## config.mk

```make
export PLATFORM = ihp-sg13g2
export DESIGN_NAME = rf_write_buffer_flat
export DESIGN_NICKNAME = d
export VERILOG_FILES = /design/src/rtl/rf_write_buffer_pkg.sv /design/src/rtl/rf_write_buffer_if.sv /design/src/rtl/rf_write_buffer_fifo.sv /design/src/rtl/rf_write_buffer.sv /design/src/flat_wrapper.sv
export SDC_FILE = /design/constraint.sdc
export NUM_CORES = 1
export LEC_CHECK = 0
export BUFFER_PORTS_ARGS = -buffer_cell sg13g2_buf_4
export CORE_MARGIN = 35
export CORE_UTILIZATION = 45
export CTS_CLUSTER_SIZE = 6
export DETAILED_ROUTE_END_ITERATION = 10
export PLACE_DENSITY = 0.66
export SETUP_SLACK_MARGIN = 0.2
export SLEW_MARGIN = 0
export SYNTH_ARGS = -nofsm -noshare
export SYNTH_HDL_FRONTEND = slang
export SYNTH_HIERARCHICAL = 1
export SYNTH_SLANG_ARGS = --single-unit
```

## constraint.sdc

```tcl
create_clock -name clk -period 3.4 [get_ports clk]
set_clock_uncertainty 0.2 [all_clocks]
set_input_delay 0.34 -clock clk [delete_from_list [all_inputs] [get_ports clk]]
set_output_delay 0.34 -clock clk [all_outputs]
set_load 0.05 [all_outputs]
```

## src/rtl/rf_write_buffer_pkg.sv

```systemverilog
// Shared constants and the queued write-back entry type for the register-file write buffer.
package rf_wb_pkg;
   localparam int REG_ADDR_W = 5;
   localparam int REG_DATA_W = 32;
   localparam int ZERO_REG   = 0;

   typedef struct packed {
      logic [REG_ADDR_W-1:0] addr;
      logic [REG_DATA_W-1:0] data;
   } wb_entry_t;
endpackage

```

## src/rtl/rf_write_buffer_if.sv

```systemverilog
// Producer/RF-port bundle for rf_write_buffer; byp_* exist only with RF_WRITE_BUFFER_BYPASS_EN.
interface rf_write_buffer_if #(
   parameter int DEPTH = 4,
   parameter int AW    = 5,
   parameter int DW    = 32
);
   logic                   alu_valid;
   logic [AW-1:0]          alu_addr;
   logic [DW-1:0]          alu_data;
   logic                   alu_ready;
   logic                   mem_valid;
   logic [AW-1:0]          mem_addr;
   logic [DW-1:0]          mem_data;
   logic                   mem_ready;
   logic                   drain_en;
   logic                   RegWrite;
   logic [AW-1:0]          Rd_Addr;
   logic [DW-1:0]          Rd_Data;
   logic [$clog2(DEPTH):0] count;
   logic                   empty;
   logic                   full;
`ifdef RF_WRITE_BUFFER_BYPASS_EN
   logic [AW-1:0]          byp_addr;
   logic                   byp_hit;
   logic [DW-1:0]          byp_data;
`endif

   modport master (
      output alu_valid, alu_addr, alu_data, mem_valid, mem_addr, mem_data, drain_en,
`ifdef RF_WRITE_BUFFER_BYPASS_EN
      output byp_addr,
      input  byp_hit, byp_data,
`endif
      input  alu_ready, mem_ready, RegWrite, Rd_Addr, Rd_Data, count, empty, full
   );

   modport slave (
      input  alu_valid, alu_addr, alu_data, mem_valid, mem_addr, mem_data, drain_en,
`ifdef RF_WRITE_BUFFER_BYPASS_EN
      input  byp_addr,
      output byp_hit, byp_data,
`endif
      output alu_ready, mem_ready, RegWrite, Rd_Addr, Rd_Data, count, empty, full
   );
endinterface

```

## src/rtl/rf_write_buffer_fifo.sv

```systemverilog
// wb_fifo: dual-push (a before b), single-pop circular buffer; storage is never reset.
// With RF_WRITE_BUFFER_BYPASS_EN it also exposes the entries in age order (oldest first).
module wb_fifo
   import rf_wb_pkg::*;
#(
   parameter int DEPTH = 4,
   parameter int CW    = $clog2(DEPTH) + 1
) (
   input  logic            clk,
   input  logic            rst_n,
   input  logic            push_a_vld,
   input  wb_entry_t       push_a,
   input  logic            push_b_vld,
   input  wb_entry_t       push_b,
   input  logic            pop,
   output logic [CW-1:0]   count,
`ifdef RF_WRITE_BUFFER_BYPASS_EN
   output wb_entry_t       age_entries [DEPTH],
`endif
   output wb_entry_t       head
);
   localparam int PW = $clog2(DEPTH);

   wb_entry_t       mem_q [DEPTH];
   wb_entry_t       mem_d [DEPTH];
   logic [PW-1:0]   wr_ptr_q, wr_ptr_d;
   logic [PW-1:0]   rd_ptr_q, rd_ptr_d;
   logic [CW-1:0]   count_q, count_d;
   logic [PW-1:0]   b_idx;
   logic [1:0]      n_push;

   always_comb begin
      mem_d    = mem_q;
      n_push   = {1'b0, push_a_vld} + {1'b0, push_b_vld};
      // The second push lands one slot after the first when both arrive together.
      b_idx    = push_a_vld ? PW'(wr_ptr_q + 1'b1) : wr_ptr_q;
      if (push_a_vld) mem_d[wr_ptr_q] = push_a;
      if (push_b_vld) mem_d[b_idx]    = push_b;
      wr_ptr_d = wr_ptr_q + PW'(n_push);
      rd_ptr_d = pop ? PW'(rd_ptr_q + 1'b1) : rd_ptr_q;
      count_d  = count_q + CW'(n_push) - CW'(pop);
   end

   always_ff @(posedge clk) begin
      if (!rst_n) begin
         wr_ptr_q <= '0;
         rd_ptr_q <= '0;
         count_q  <= '0;
      end else begin
         wr_ptr_q <= wr_ptr_d;
         rd_ptr_q <= rd_ptr_d;
         count_q  <= count_d;
      end
   end

   always_ff @(posedge clk) begin
      mem_q <= mem_d;
   end

`ifdef RF_WRITE_BUFFER_BYPASS_EN
   always_comb begin
      for (int k = 0; k < DEPTH; k++) age_entries[k] = mem_q[PW'(rd_ptr_q + PW'(k))];
   end
`endif

   assign count = count_q;
   assign head  = mem_q[rd_ptr_q];
endmodule

```

## src/rtl/rf_write_buffer.sv

```systemverilog
// Register-file write buffer: arbitrates ALU/load write-backs into an in-order FIFO and drains
// one per cycle to the RF port. Optional youngest-match bypass under RF_WRITE_BUFFER_BYPASS_EN.
module rf_write_buffer
   import rf_wb_pkg::*;
#(
   parameter int DEPTH = 4,
   parameter int AW    = REG_ADDR_W,
   parameter int DW    = REG_DATA_W
) (
   input logic               clk,
   input logic               rst_n,
   rf_write_buffer_if.slave  wb
);
   localparam int CW = $clog2(DEPTH) + 1;

   logic [CW-1:0] count;
   logic [CW-1:0] free;
   logic          empty;
   logic          mem_rdy, alu_rdy;
   logic          mem_push, alu_push;
   logic          reg_write;
   wb_entry_t     head;
   wb_entry_t     mem_ent, alu_ent;

   assign empty   = (count == '0);
   assign free    = CW'(DEPTH) - count;
   // Load is the older instruction, so it wins the last free slot.
   assign mem_rdy = (free >= CW'(1));
   assign alu_rdy = (free >= CW'(2)) || ((free >= CW'(1)) && !wb.mem_valid);

   // Writes to $zero complete the handshake but are never queued.
   assign mem_push  = wb.mem_valid && mem_rdy && (wb.mem_addr != AW'(ZERO_REG));
   assign alu_push  = wb.alu_valid && alu_rdy && (wb.alu_addr != AW'(ZERO_REG));
   assign mem_ent   = '{addr: wb.mem_addr, data: wb.mem_data};
   assign alu_ent   = '{addr: wb.alu_addr, data: wb.alu_data};
   assign reg_write = !empty && wb.drain_en;

`ifdef RF_WRITE_BUFFER_BYPASS_EN
   wb_entry_t     age_entries [DEPTH];
   logic          byp_hit;
   logic [DW-1:0] byp_data;
`endif

   wb_fifo #(.DEPTH(DEPTH), .CW(CW)) u_fifo (
      .clk        (clk),
      .rst_n      (rst_n),
      .push_a_vld (mem_push),
      .push_a     (mem_ent),
      .push_b_vld (alu_push),
      .push_b     (alu_ent),
      .pop        (reg_write),
      .count      (count),
`ifdef RF_WRITE_BUFFER_BYPASS_EN
      .age_entries(age_entries),
`endif
      .head       (head)
   );

`ifdef RF_WRITE_BUFFER_BYPASS_EN
   // Scan oldest to youngest so the youngest match is the one left standing.
   always_comb begin
      byp_hit  = 1'b0;
      byp_data = '0;
      for (int k = 0; k < DEPTH; k++) begin
         if ((CW'(k) < count) && (age_entries[k].addr == wb.byp_addr) &&
             (wb.byp_addr != AW'(ZERO_REG))) begin
            byp_hit  = 1'b1;
            byp_data = age_entries[k].data;
         end
      end
   end

   assign wb.byp_hit  = byp_hit;
   assign wb.byp_data = byp_data;
`endif

   assign wb.mem_ready = mem_rdy;
   assign wb.alu_ready = alu_rdy;
   assign wb.RegWrite  = reg_write;
   assign wb.Rd_Addr   = empty ? '0 : head.addr;
   assign wb.Rd_Data   = empty ? '0 : head.data;
   assign wb.count     = count;
   assign wb.empty     = empty;
   assign wb.full      = (count == CW'(DEPTH));
endmodule

```

## src/flat_wrapper.sv

```systemverilog
// flat-port wrapper written by rule: the top's interface ports become plain ports
module rf_write_buffer_flat import rf_wb_pkg::*;
#(
   parameter int DEPTH = 4,
   parameter int AW    = REG_ADDR_W,
   parameter int DW    = REG_DATA_W
)
  (clk, rst_n, wb_alu_valid, wb_alu_addr, wb_alu_data, wb_mem_valid, wb_mem_addr, wb_mem_data, wb_drain_en, wb_alu_ready, wb_mem_ready, wb_RegWrite, wb_Rd_Addr, wb_Rd_Data, wb_count, wb_empty, wb_full);
  rf_write_buffer_if #(.DEPTH(DEPTH), .AW(AW), .DW(DW)) wb_i ();
  input logic clk;
  input logic rst_n;
  input wire logic [$bits(wb_i.alu_valid)-1:0] wb_alu_valid;
  input wire logic [$bits(wb_i.alu_addr)-1:0] wb_alu_addr;
  input wire logic [$bits(wb_i.alu_data)-1:0] wb_alu_data;
  input wire logic [$bits(wb_i.mem_valid)-1:0] wb_mem_valid;
  input wire logic [$bits(wb_i.mem_addr)-1:0] wb_mem_addr;
  input wire logic [$bits(wb_i.mem_data)-1:0] wb_mem_data;
  input wire logic [$bits(wb_i.drain_en)-1:0] wb_drain_en;
  output wire logic [$bits(wb_i.alu_ready)-1:0] wb_alu_ready;
  output wire logic [$bits(wb_i.mem_ready)-1:0] wb_mem_ready;
  output wire logic [$bits(wb_i.RegWrite)-1:0] wb_RegWrite;
  output wire logic [$bits(wb_i.Rd_Addr)-1:0] wb_Rd_Addr;
  output wire logic [$bits(wb_i.Rd_Data)-1:0] wb_Rd_Data;
  output wire logic [$bits(wb_i.count)-1:0] wb_count;
  output wire logic [$bits(wb_i.empty)-1:0] wb_empty;
  output wire logic [$bits(wb_i.full)-1:0] wb_full;
  assign wb_i.alu_valid = wb_alu_valid;
  assign wb_i.alu_addr = wb_alu_addr;
  assign wb_i.alu_data = wb_alu_data;
  assign wb_i.mem_valid = wb_mem_valid;
  assign wb_i.mem_addr = wb_mem_addr;
  assign wb_i.mem_data = wb_mem_data;
  assign wb_i.drain_en = wb_drain_en;
  assign wb_alu_ready = wb_i.alu_ready;
  assign wb_mem_ready = wb_i.mem_ready;
  assign wb_RegWrite = wb_i.RegWrite;
  assign wb_Rd_Addr = wb_i.Rd_Addr;
  assign wb_Rd_Data = wb_i.Rd_Data;
  assign wb_count = wb_i.count;
  assign wb_empty = wb_i.empty;
  assign wb_full = wb_i.full;
  rf_write_buffer #(.DEPTH(DEPTH), .AW(AW), .DW(DW)) u_core (.clk(clk), .rst_n(rst_n), .wb(wb_i));
endmodule
```

==> flow_summary_export.csv, run 1 <==
group,metric,value,unit
run_status,outcome,"complete, but fails checks",
run_status,violations,"max-fanout violations",
min_path,hp-start,"rst_n",
global_routing,overflow,0,
drt,vias,7722,
setup_path,critical_path_class,"input port to flip-flop",
setup_path,worstPathRequired,3450,ps
setup_path,rr_worst_depth,13,
clocking,cts_buffers,49,
floorplan,core_area,35120,um^2
synthesis,postSynthCellCount,906,
floorplan,fp.dieH,260.1,um
power,vdd_drop_max,0.005213,V
clocking,ctsResizeCount,0,
cells_and_area,fin_cells,1337,
place,port_buffers,123,
setup_path,reg2reg_from,"u_core/u_fifo/count[0]",
drt,routed_via_density,5.776,
drt,totalWireLength,39.05,mm
setup_path,cpPeakStageDelay,390,ps
timing,fmax,350.4,MHz
timing,finalSetupViolCount,0,
cells_and_area,drive_gt1_frac,0.1765,
drt,drt_iter0_drc,414,
clocking,cts_setup_buffers,0,
floorplan,fp.dieW,260.1,um
timing,setup_tns,0,ps
min_path,hold_path_class,"input port to flip-flop",
place,dp.cells,1203,
place,hpwl,29.30,mm
global_routing,antenna_found_initial,0,
setup_path,cp_cell_sequence,"dlygate4sd3_1 -> buf_4 -> nor4_1 -> nand2b_1 -> and3_1 -> buf_1 -> buf_1 -> and2_1 -> a22oi_1 -> buf_1 -> buf_1 -> or2_1 -> nand3_1 -> dlygate4sd3_1",
place,place_congestion,0.5361,
drt,wl_per_cell,29.21,um
synthesis,ys_ff_latch,155,
global_routing,grt_start_max_net_pins,17,
cells_and_area,multi_input_area,6764,um^2
synthesis,ys_warn_count,5,
cells_and_area,final_area,21260,um^2
clocking,clock_latency,370,ps
timing,fin_crit,2854,ps
timing,fin_ws,545.9,ps
clocking,clk_pin_slew_worst_paths,20,ps
setup_path,rrSetupSlack,670,ps
power,powerDensity,443.6,nW/um^2
clocking,max-clock-path-buffers,3,
timing,rsz0062_at_grt,"no",
clocking,cts_max_level,5,
floorplan,rows,49,
timing,fin_crit_sh,0.8394,
cells_and_area,fin_nets,1413,
cells_and_area,synthToLayoutAreaGrowth,30.73,%
clocking,clkSinkCount,155,
timing,drv_slew,0,
power,leakage,1.033,uW
floorplan,start_util,0.4631,
timing,hold_violations,0,
global_routing,grt_pass1_wl,59.01,mm
min_path,hold_end,"u_core/u_fifo/count[2]",
floorplan,ios,124,
timing,tightest_slew,455.4,ps
cells_and_area,diodes,0,
synthesis,synth_cell_types,35,
cells_and_area,fin_util,0.6054,
drt,drt_pass1_iterations,5,
timing,relSlewSlack,0.8184,
setup_path,timing.rr.end,"u_core/u_fifo/mem_q[34]",
place,place_ws,852.0,ps
cells_and_area,seq_area,7593,um^2
setup_path,path_max_fanout,8,
drt,ant_nets,0,
flow_run,drv_cap,0,
place,postPlaceCellArea,18420,um^2
drt,drcViolationCount,0,
synthesis,yosys_most_used_dff,"dfrbpq_1",
cells_and_area,nFillCells,1785,
synthesis,syn_avg_cell_area,17.95,um^2
floorplan,dieArea,67650,um^2
min_path,holdPathStages,3,
clocking,cts_tree,"done",
floorplan,tap_cells,0,
global_routing,grt_pass1_vias,8050,
synthesis,yosysSeqAreaShare,0.4670,
global_routing,grtUsageTotal,0.07541,
setup_path,worstSetupStartpointType,"input port",
setup_path,cp_common_cell,"buf_1",
setup_path,cp-end-kind,"flip-flop",
setup_path,slowest_stage,"dlygate4sd3_1",
timing,drv_fanout,1,
clocking,clockRootBuffer,"buf_8",
synthesis,syn_area,16260,um^2
clocking,cts_hold_buf,80,
setup_path,arrival,2910,ps
[where the power goes]
part	total [uW]	internal (uW)	switching, uW
Sequential	4000	3670	329
Clock	2040	1400	638
Combinational	3390	1520	1870
Total	9430	6590	2840
[worst max path at each step]
stage                               endpoint  cells after the start                    from
global placement     u_core/u_fifo/mem_q[32]                     12          wb_mem_addr[0]
CTS                  u_core/u_fifo/mem_q[66]                     14          wb_mem_addr[3]
floorplan           u_core/u_fifo/mem_q[112]                     11  u_core/u_fifo/count[0]
finish               u_core/u_fifo/mem_q[66]                     14          wb_mem_addr[3]
detailed placement   u_core/u_fifo/mem_q[67]                     12          wb_mem_addr[3]
global route        u_core/u_fifo/mem_q[121]                     14          wb_mem_addr[3]
[flip-flops by register name (all words and copies together) (netlist names)]
| register | flops |
|---|---|
| u_core/u_fifo/mem_q | 148 |
| u_core/u_fifo/count | 3 |
| u_core/u_fifo/rd_ptr_q | 2 |
| u_core/u_fifo/wr_ptr_q | 2 |
[area by class of cell]
class                      instances  area share
clock inverter                     5    0.001280
tie                              155     0.05291
multi-input combinational        592      0.3182
timing repair buffer             301      0.1792
inverter                          80     0.02048
sequential                       155      0.3572
clock buffer                      49     0.07075
[per-layer routing]
layer	global-route usage	routed length (um)	vias to the layer above	part of all wire
Metal5	0	42	-	0.0011
Metal4	0.001182	1428	3	0.037
Metal3	0.1239	17770	212	0.46
Metal2	0.1823	19800	3481	0.51
Metal1	-	-	4026	-
[layout by cell type (no fill, tap or decap), types with 9 or more instances in the layout]
cell and instances:
buf_8 33, buf_1 94, nand2_2 11, a22oi_1 102, a21oi_1 20, nor2_2 20, buf_4 123, nand3_1 76
or2_1 42, tiehi 155, buf_16 16, o21ai_1 51, a21oi_2 21, dfrbpq_1 155, nand2_1 100, and2_1 9
inv_1 85, mux4_1 37, dlygate4sd3_1 80, nor2b_1 41, nor2_1 16
[cells in the mapped netlist, types with 21 or more instances]
cell type | count | area (um^2)
buf_2 | 22 | 199.6
o21ai_1 | 51 | 462.7
nand2_1 | 100 | 725.8
nor2b_1 | 41 | 372.0
a22oi_1 | 102 | 1107
inv_1 | 80 | 435.5
dfrbpq_1 | 155 | 7593
a21oi_2 | 21 | 304.8
or2_1 | 42 | 381.0
mux4_1 | 37 | 1410
nand3_1 | 76 | 689.5
[worst max-delay path: cells and delay by family]
family | cells | cell delay (ps)
AOI/OAI and AO/OA | 1 | 280
and+or+nand+nor | 6 | 700
buffers and inverters | 7 | 1570
[cell families (layout without fill, tap and decap cells)]
kind of cell / count (synthesis) / in the layout / share of synthesized area
buffers and inverters: 158 / 435 / 0.1167
other: 1 / 155 / 0.0004464
and+or+nand+nor: 336 / 336 / 0.1809
muxes: 38 / 38 / 0.08783
xor gates and xnor gates: 7 / 7 / 0.006249
DFF: 155 / 155 / 0.4670
AOI/OAI and AO/OA: 211 / 211 / 0.1408
[metrics by stage]
step                hold WS (ps)  total power [uW]
floorplan                  60.47              6561
global placement           70.26              7286
detailed placement         73.69              7345
CTS                        25.44              9475
global route               26.29              9886
finish                     42.37              9431
Note: power is estimated with default switching activity, not from simulation.
==> run 2: changes to the inputs <==
--- a/config.mk
+++ b/config.mk
@@ -10,7 +10,7 @@
 export CORE_UTILIZATION = 45
 export CTS_CLUSTER_SIZE = 6
 export DETAILED_ROUTE_END_ITERATION = 10
-export PLACE_DENSITY = 0.66
+export PLACE_DENSITY = 0.68
 export SETUP_SLACK_MARGIN = 0.2
 export SLEW_MARGIN = 0
 export SYNTH_ARGS = -nofsm -noshare
==> constraint.sdc (replaced) <==
create_clock -name clk -period 2.6 [get_ports clk]
set_clock_uncertainty 0.2 [all_clocks]
set_input_delay 0.26 -clock clk [delete_from_list [all_inputs] [get_ports clk]]
set_output_delay 0.26 -clock clk [all_outputs]
set_load 0.05 [all_outputs]
==> run 2 against run 1 <==
  * The run still ends with max-fanout violations unresolved
  * Setup slack lost 250 ps
  * Register-to-register slack lost 380 ps
  * Routed wire length grew 1.9%
  * Clock-buffer cell count is the same
  * Sequential cell count is the same
  * Cell count grew 2.5%
  * Combinational power grew 41%
  * Via count grew 3.0%
  * Non-clock buffer count grew 33
  * Die area is the same
  * Global-route usage grew 0.086 points
  * First-iteration DRC count grew 17%
==> flow_summary_export.csv, run 2 (synthesis results as in run 1) <==
group,metric,value,unit
power,p_sw_frac,0.2957,
min_path,hold_path_class,"flip-flop to flip-flop",
global_routing,grt_pass1_vias,8238,
clocking,cts_max_level,5,
timing,finalSetupViolCount,0,
power,leakage,1.007,uW
clocking,clock_latency,370,ps
timing,tightest_slew,386.1,ps
setup_path,path_max_fanout,8,
power,p_int,8925,uW
power,comb_power_share,0.377,
cells_and_area,synthToLayoutAreaGrowth,34.11,%
setup_path,slowest_stage,"dlygate4sd3_1",
cells_and_area,multi_input_area,6768,um^2
drt,drt_iter0_drc,486,
timing,fin_crit_sh,0.8866,
place,port_buffers,123,
floorplan,fp.dieW,260.1,um
clocking,clkSinkCount,155,
drt,drt_pass1_iterations,4,
cells_and_area,largest-register,"u_core/u_fifo/mem_q",
cells_and_area,final_cell_mix,"155 x dfrbpq_1, 155 x tiehi, 129 x buf_4",
clocking,clk_pin_slew_worst_paths,30,ps
floorplan,core_area,35120,um^2
timing,fin_crit,2305,ps
flow_run,drv_cap,0,
floorplan,tap_cells,0,
power,p_seq_frac,0.413,
clocking,cts_buffers,49,
global_routing,grt_pass1_wl,59.77,mm
setup_path,cp-end-kind,"flip-flop",
min_path,holdPathStages,2,
clocking,clockRootBuffer,"buf_8",
setup_path,rr_worst_depth,13,
timing,setup_tns,0,ps
setup_path,critical_path_class,"flip-flop to flip-flop",
timing,relSlewSlack,0.8460,
setup_path,cpPeakStageDelay,400,ps
setup_path,crit_family,"buffers and inverters",
global_routing,grtUsageTotal,0.07627,
timing,rsz0062_at_grt,"yes",
cells_and_area,largest_reg_flops,148,
setup_path,worstPathRequired,2650,ps
timing,drv_fanout,1,
clocking,max-clock-path-buffers,3,
drt,vias,7955,
floorplan,ios,124,
power,clkPwrFrac,0.210,
min_path,hold_end,"u_core/u_fifo/mem_q[20]",
run_status,outcome,"complete, but fails checks",
global_routing,overflow,0,
setup_path,cp_cell_sequence,"nor2_1 -> and2_1 -> inv_1 -> and3_2 -> buf_4 -> and2_1 -> a22oi_1 -> buf_8 -> buf_2 -> buf_2 -> nand3_1 -> nand3_1 -> dlygate4sd3_1",
drt,totalWireLength,39.80,mm
timing,fmax,433.8,MHz
floorplan,rows,49,
setup_path,worst-path-buf-inv,6,
clocking,cts_tree,"done",
setup_path,timing.rr.end,"u_core/u_fifo/mem_q[52]",
power,vdd_drop_max,0.006175,V
floorplan,fp.dieH,260.1,um
cells_and_area,seq_area,7593,um^2
cells_and_area,fin_nets,1446,
cells_and_area,fin_util,0.6210,
floorplan,start_util,0.4631,
setup_path,rrSetupSlack,290,ps
drt,wl_per_cell,29.05,um
power,powerDensity,581.1,nW/um^2
setup_path,arrival,2360,ps
floorplan,dieArea,67650,um^2
cells_and_area,drive_gt1_frac,0.1876,
setup_path,worstSetupStartpointType,"flip-flop",
global_routing,antenna_found_initial,0,
run_status,violations,"max-fanout violations",
place,place_congestion,0.5295,
power,p_switching,3747,uW
setup_path,cp.depth,13,
global_routing,grt_start_max_net_pins,17,
drt,routed_via_density,5.807,
drt,ant_nets,0,
place,hpwl,30.00,mm
timing,hold_violations,0,
cells_and_area,nFillCells,1775,
cells_and_area,diodes,0,
timing,drv_slew,0,
min_path,hp-start,"u_core/u_fifo/mem_q[20]",
drt,drcViolationCount,0,
setup_path,reg2reg_from,"u_core/u_fifo/count[0]",
==> run 2: cell type report <==
cell class                      instances  area share
Timing Repair Buffer                  334      0.1998
Multi-Input combinational cell        592      0.3103
Clock buffer                           49     0.06897
Clock inverter                          5    0.001248
Inverter                               80     0.01997
Tie cell                              155     0.05158
Sequential cell                       155      0.3482
==> run 2: how the worst max path moves through the flow <==
stage,end,slack (ps),startpoint
floorplan,u_core/u_fifo/mem_q[112],470,u_core/u_fifo/count[0]
global placement,u_core/u_fifo/mem_q[129],450,wb_mem_addr[3]
detailed placement,u_core/u_fifo/mem_q[115],360,wb_mem_addr[3]
CTS,u_core/u_fifo/mem_q[63],220,u_core/u_fifo/count[1]
global route,u_core/u_fifo/mem_q[52],160,u_core/u_fifo/count[1]
finish,u_core/u_fifo/mem_q[52],290,u_core/u_fifo/count[0]
==> run 2: metal layers <==
layer | vias to the layer above | routed length, um | track usage
Metal1 | 4091 | - | -
Metal2 | 3652 | 20870 | 0.1908
Metal3 | 212 | 17510 | 0.1212
Metal4 | 0 | 1419 | 0
Metal5 | - | 0 | 0
==> run 2: worst register-to-register path: stages (launching register included) <==
cell and delay (ps):
dfrbpq_1 240, nor2_1 80, and2_1 90, inv_1 50, and3_2 190, buf_4 130, and2_1 130, a22oi_1 150
buf_8 130, buf_2 100, buf_2 110, nand3_1 70, nand3_1 110, dlygate4sd3_1 400
==> run 2: timing repair <==
item,CTS,global route
hold buffers,105,0
resized for setup,0,15
setup buffers,0,1
endpoints found under the setup margin,0,27
endpoints found under the hold margin,149,0
==> run 2: per-stage QoR <==
stage | setup WS, ps | total power (uW) | hold WS, ps | std cells | area [um^2]
after detailed placement | 363.5 | 9647 | 75.00 | 1210 | 18510
after CTS | 218.9 | 12710 | 61.88 | 1369 | 21760
after global routing | 158.0 | 13290 | 94.51 | 1370 | 21810
after global placement | 445.1 | 9565 | 68.95 | 1210 | 18510
final | 294.8 | 12670 | 80.33 | 1370 | 21810
after floorplan | 472.3 | 8579 | 60.47 | 1060 | 17380
==> run 2: power groups by stage <==
stage	Combinational, uW	Sequential [uW]	Clock [uW]
after floorplan	3460	5120	0
after global placement	4320	5240	0
after detailed placement	4380	5270	0
after CTS	4790	5240	2680
after global routing	5180	5320	2790
final	4770	5240	2660
==> run 3: changes to the inputs <==
--- a/config.mk
+++ b/config.mk
@@ -10,7 +10,7 @@
 export CORE_UTILIZATION = 45
 export CTS_CLUSTER_SIZE = 6
 export DETAILED_ROUTE_END_ITERATION = 10
-export PLACE_DENSITY = 0.68
+export PLACE_DENSITY = 0.73
 export SETUP_SLACK_MARGIN = 0.2
 export SLEW_MARGIN = 0
 export SYNTH_ARGS = -nofsm -noshare
==> run 3 against run 2 <==
  * The run still ends with max-fanout violations unresolved
  * Combinational power fell by 4.8%
  * Utilization shrank 1.1 points
  * Global-route usage shrank 0.17 points
  * Cell count decreased by 1.5%
  * Routed wire length down 1.2%
  * Critical path type is now input port to flip-flop
  * Critical endpoint is now u_core/u_fifo/mem_q[72]
  * Sequential share of layout area up 0.66 points
  * First-iteration DRC count increased by 14%
  * Sequential cell count did not move
  * Non-clock buffer count down 20
  * Clock-buffer cell count stayed put
  * Design area shrank 1.8%
  * Highest routed layer is now Metal5
  * Hold slack improved by 4.2 ps
==> flow_summary_export.csv, run 3 (synthesis results as in run 1) <==
group,metric,value,unit
run_status,outcome,"complete, but fails checks",
run_status,violations,"max-fanout violations",
setup_path,cp-end-kind,"flip-flop",
global_routing,grt_start_max_net_pins,17,
clocking,cts_tree,"done",
floorplan,start_util,0.4631,
cells_and_area,synthToLayoutAreaGrowth,31.63,%
setup_path,crit_family,"buffers and inverters",
cells_and_area,fin_util,0.6096,
power,p_switching,3742,uW
setup_path,slowest_stage,"dlygate4sd3_1",
floorplan,ios,124,
min_path,hold_path_class,"flip-flop to flip-flop",
drt,routed_via_density,5.973,
timing,hold_violations,0,
cells_and_area,final_cell_mix,"155 x dfrbpq_1, 155 x tiehi, 124 x buf_4",
floorplan,tap_cells,0,
drt,drcViolationCount,0,
cells_and_area,fin_cells,1350,
drt,drt_iter0_drc,554,
power,powerDensity,580.3,nW/um^2
timing,relSlewSlack,0.8296,
timing,fin_crit_sh,0.8866,
timing,drv_fanout,1,
clocking,cts_max_level,5,
global_routing,overflow,0,
drt,wl_per_cell,29.11,um
cells_and_area,largest-register,"u_core/u_fifo/mem_q",
drt,ant_nets,0,
floorplan,fp.dieW,260.1,um
floorplan,dieArea,67650,um^2
floorplan,fp.dieH,260.1,um
clocking,clk_pin_slew_worst_paths,30,ps
place,place_congestion,0.5377,
clocking,cts_buffers,49,
setup_path,path_max_fanout,8,
global_routing,grtUsageTotal,0.07457,
setup_path,worstSetupStartpointType,"input port",
timing,fmax,433.8,MHz
timing,tightest_slew,427.3,ps
timing,drv_slew,0,
setup_path,worst-path-buf-inv,5,
floorplan,rows,49,
place,postPlaceCellArea,18480,um^2
cells_and_area,nFillCells,1756,
timing,rsz0062_at_grt,"no",
cells_and_area,final_area,21410,um^2
cells_and_area,drive_gt1_frac,0.1844,
power,comb_power_share,0.365,
global_routing,grt_pass1_vias,8185,
power,leakage,1.032,uW
setup_path,cpPeakStageDelay,420,ps
drt,drt_pass1_iterations,5,
clocking,clockRootBuffer,"buf_8",
cells_and_area,largest_reg_flops,148,
timing,fin_crit,2305,ps
flow_run,drv_cap,0,
clocking,max-clock-path-buffers,3,
place,dp.cells,1207,
global_routing,antenna_found_initial,0,
setup_path,worstPathRequired,2650,ps
power,p_seq_frac,0.421,
setup_path,cp_cell_sequence,"dlygate4sd3_1 -> buf_4 -> nor4_1 -> nand2b_1 -> and3_1 -> buf_1 -> nor2b_2 -> and2_2 -> buf_1 -> nand2_1 -> nand3_1 -> dlygate4sd3_1",
clocking,clock_latency,370,ps
setup_path,rrSetupSlack,330,ps
power,p_int,8678,uW
drt,vias,8063,
power,p_sw_frac,0.3013,
cells_and_area,fin_nets,1426,
setup_path,critical_path_class,"input port to flip-flop",
clocking,clkSinkCount,155,
floorplan,core_area,35120,um^2
setup_path,arrival,2350,ps
power,vdd_drop_max,0.02017,V
power,clkPwrFrac,0.214,
place,port_buffers,123,
place,place_ws,400.3,ps
timing,fin_ws,294.7,ps
timing,setup_tns,0,ps
global_routing,grt_pass1_wl,59.08,mm
place,hpwl,29.71,mm
cells_and_area,diodes,0,
drt,totalWireLength,39.30,mm
timing,finalSetupViolCount,0,
## run 3: cell types whose count changed in the layout (fill, tap and decap cells not counted)
cell | previous run | this run
and2_1 | 9 | 8
and2_2 | 0 | 1
and3_1 | 0 | 1
and3_2 | 3 | 2
buf_1 | 84 | 96
buf_2 | 15 | 12
buf_4 | 129 | 124
dlygate4sd3_1 | 105 | 81
## run 3: routing by layer
metal	routed length, um	part of all wire	GRT usage	up-vias
Metal1	-	-	-	4051
Metal5	30	0.00076	0	-
Metal3	17210	0.44	0.1182	302
Metal4	1831	0.047	0.0003110	7
Metal2	20230	0.51	0.1866	3703
## run 3: worst paths after layout
check,from,depth (start not counted),endpoint
hold reg to reg,u_core/u_fifo/mem_q[20],2,u_core/u_fifo/mem_q[20]
setup / recovery,wb_mem_addr[3],12,u_core/u_fifo/mem_q[72]
setup reg to reg,u_core/u_fifo/count[1],11,u_core/u_fifo/mem_q[69]
hold / removal,u_core/u_fifo/mem_q[20],2,u_core/u_fifo/mem_q[20]
## run 3: what timing repair did
action / 4_1_cts / 5_1_grt
setup buffers: 0 / 8
gates resized for setup: 0 / 7
hold buffers: 81 / 0
endpoints found under the hold margin: 149 / 0
setup endpoints to repair: 0 / 6
## run 3: stage by stage
step	hold WS, ps	total power (uW)
after floorplan	60.47	8579
after global placement	69.64	9525
after detailed placement	75.65	9630
after CTS	75.47	12440
after global routing	97.87	13010
final	84.55	12420
## run 3: cell type report
cell class,count,area [um^2],share of cell area
clock inverters,5,27.22,0.001271
repair buffers,314,3952,0.1846
clock buffers,49,1504,0.07027
multi-input cells,592,6770,0.3162
tie cells,155,1125,0.05255
inverters,80,435.5,0.02034
flip-flops and latches,155,7593,0.3547
## run 3: tightest hold or removal path, cell delays in order (launching register included)
cell and delay (ps):
dfrbpq_1 180, nand2_1 30, nand2_1 40
## run 3: power by group through the flow
stage / sequential, uW / combinational [uW] / clock [uW]
finish: 5230 / 4540 / 2660
CTS: 5230 / 4530 / 2680
detailed placement: 5260 / 4370 / 0
floorplan: 5120 / 3460 / 0
global route: 5310 / 4910 / 2790
global placement: 5220 / 4300 / 0
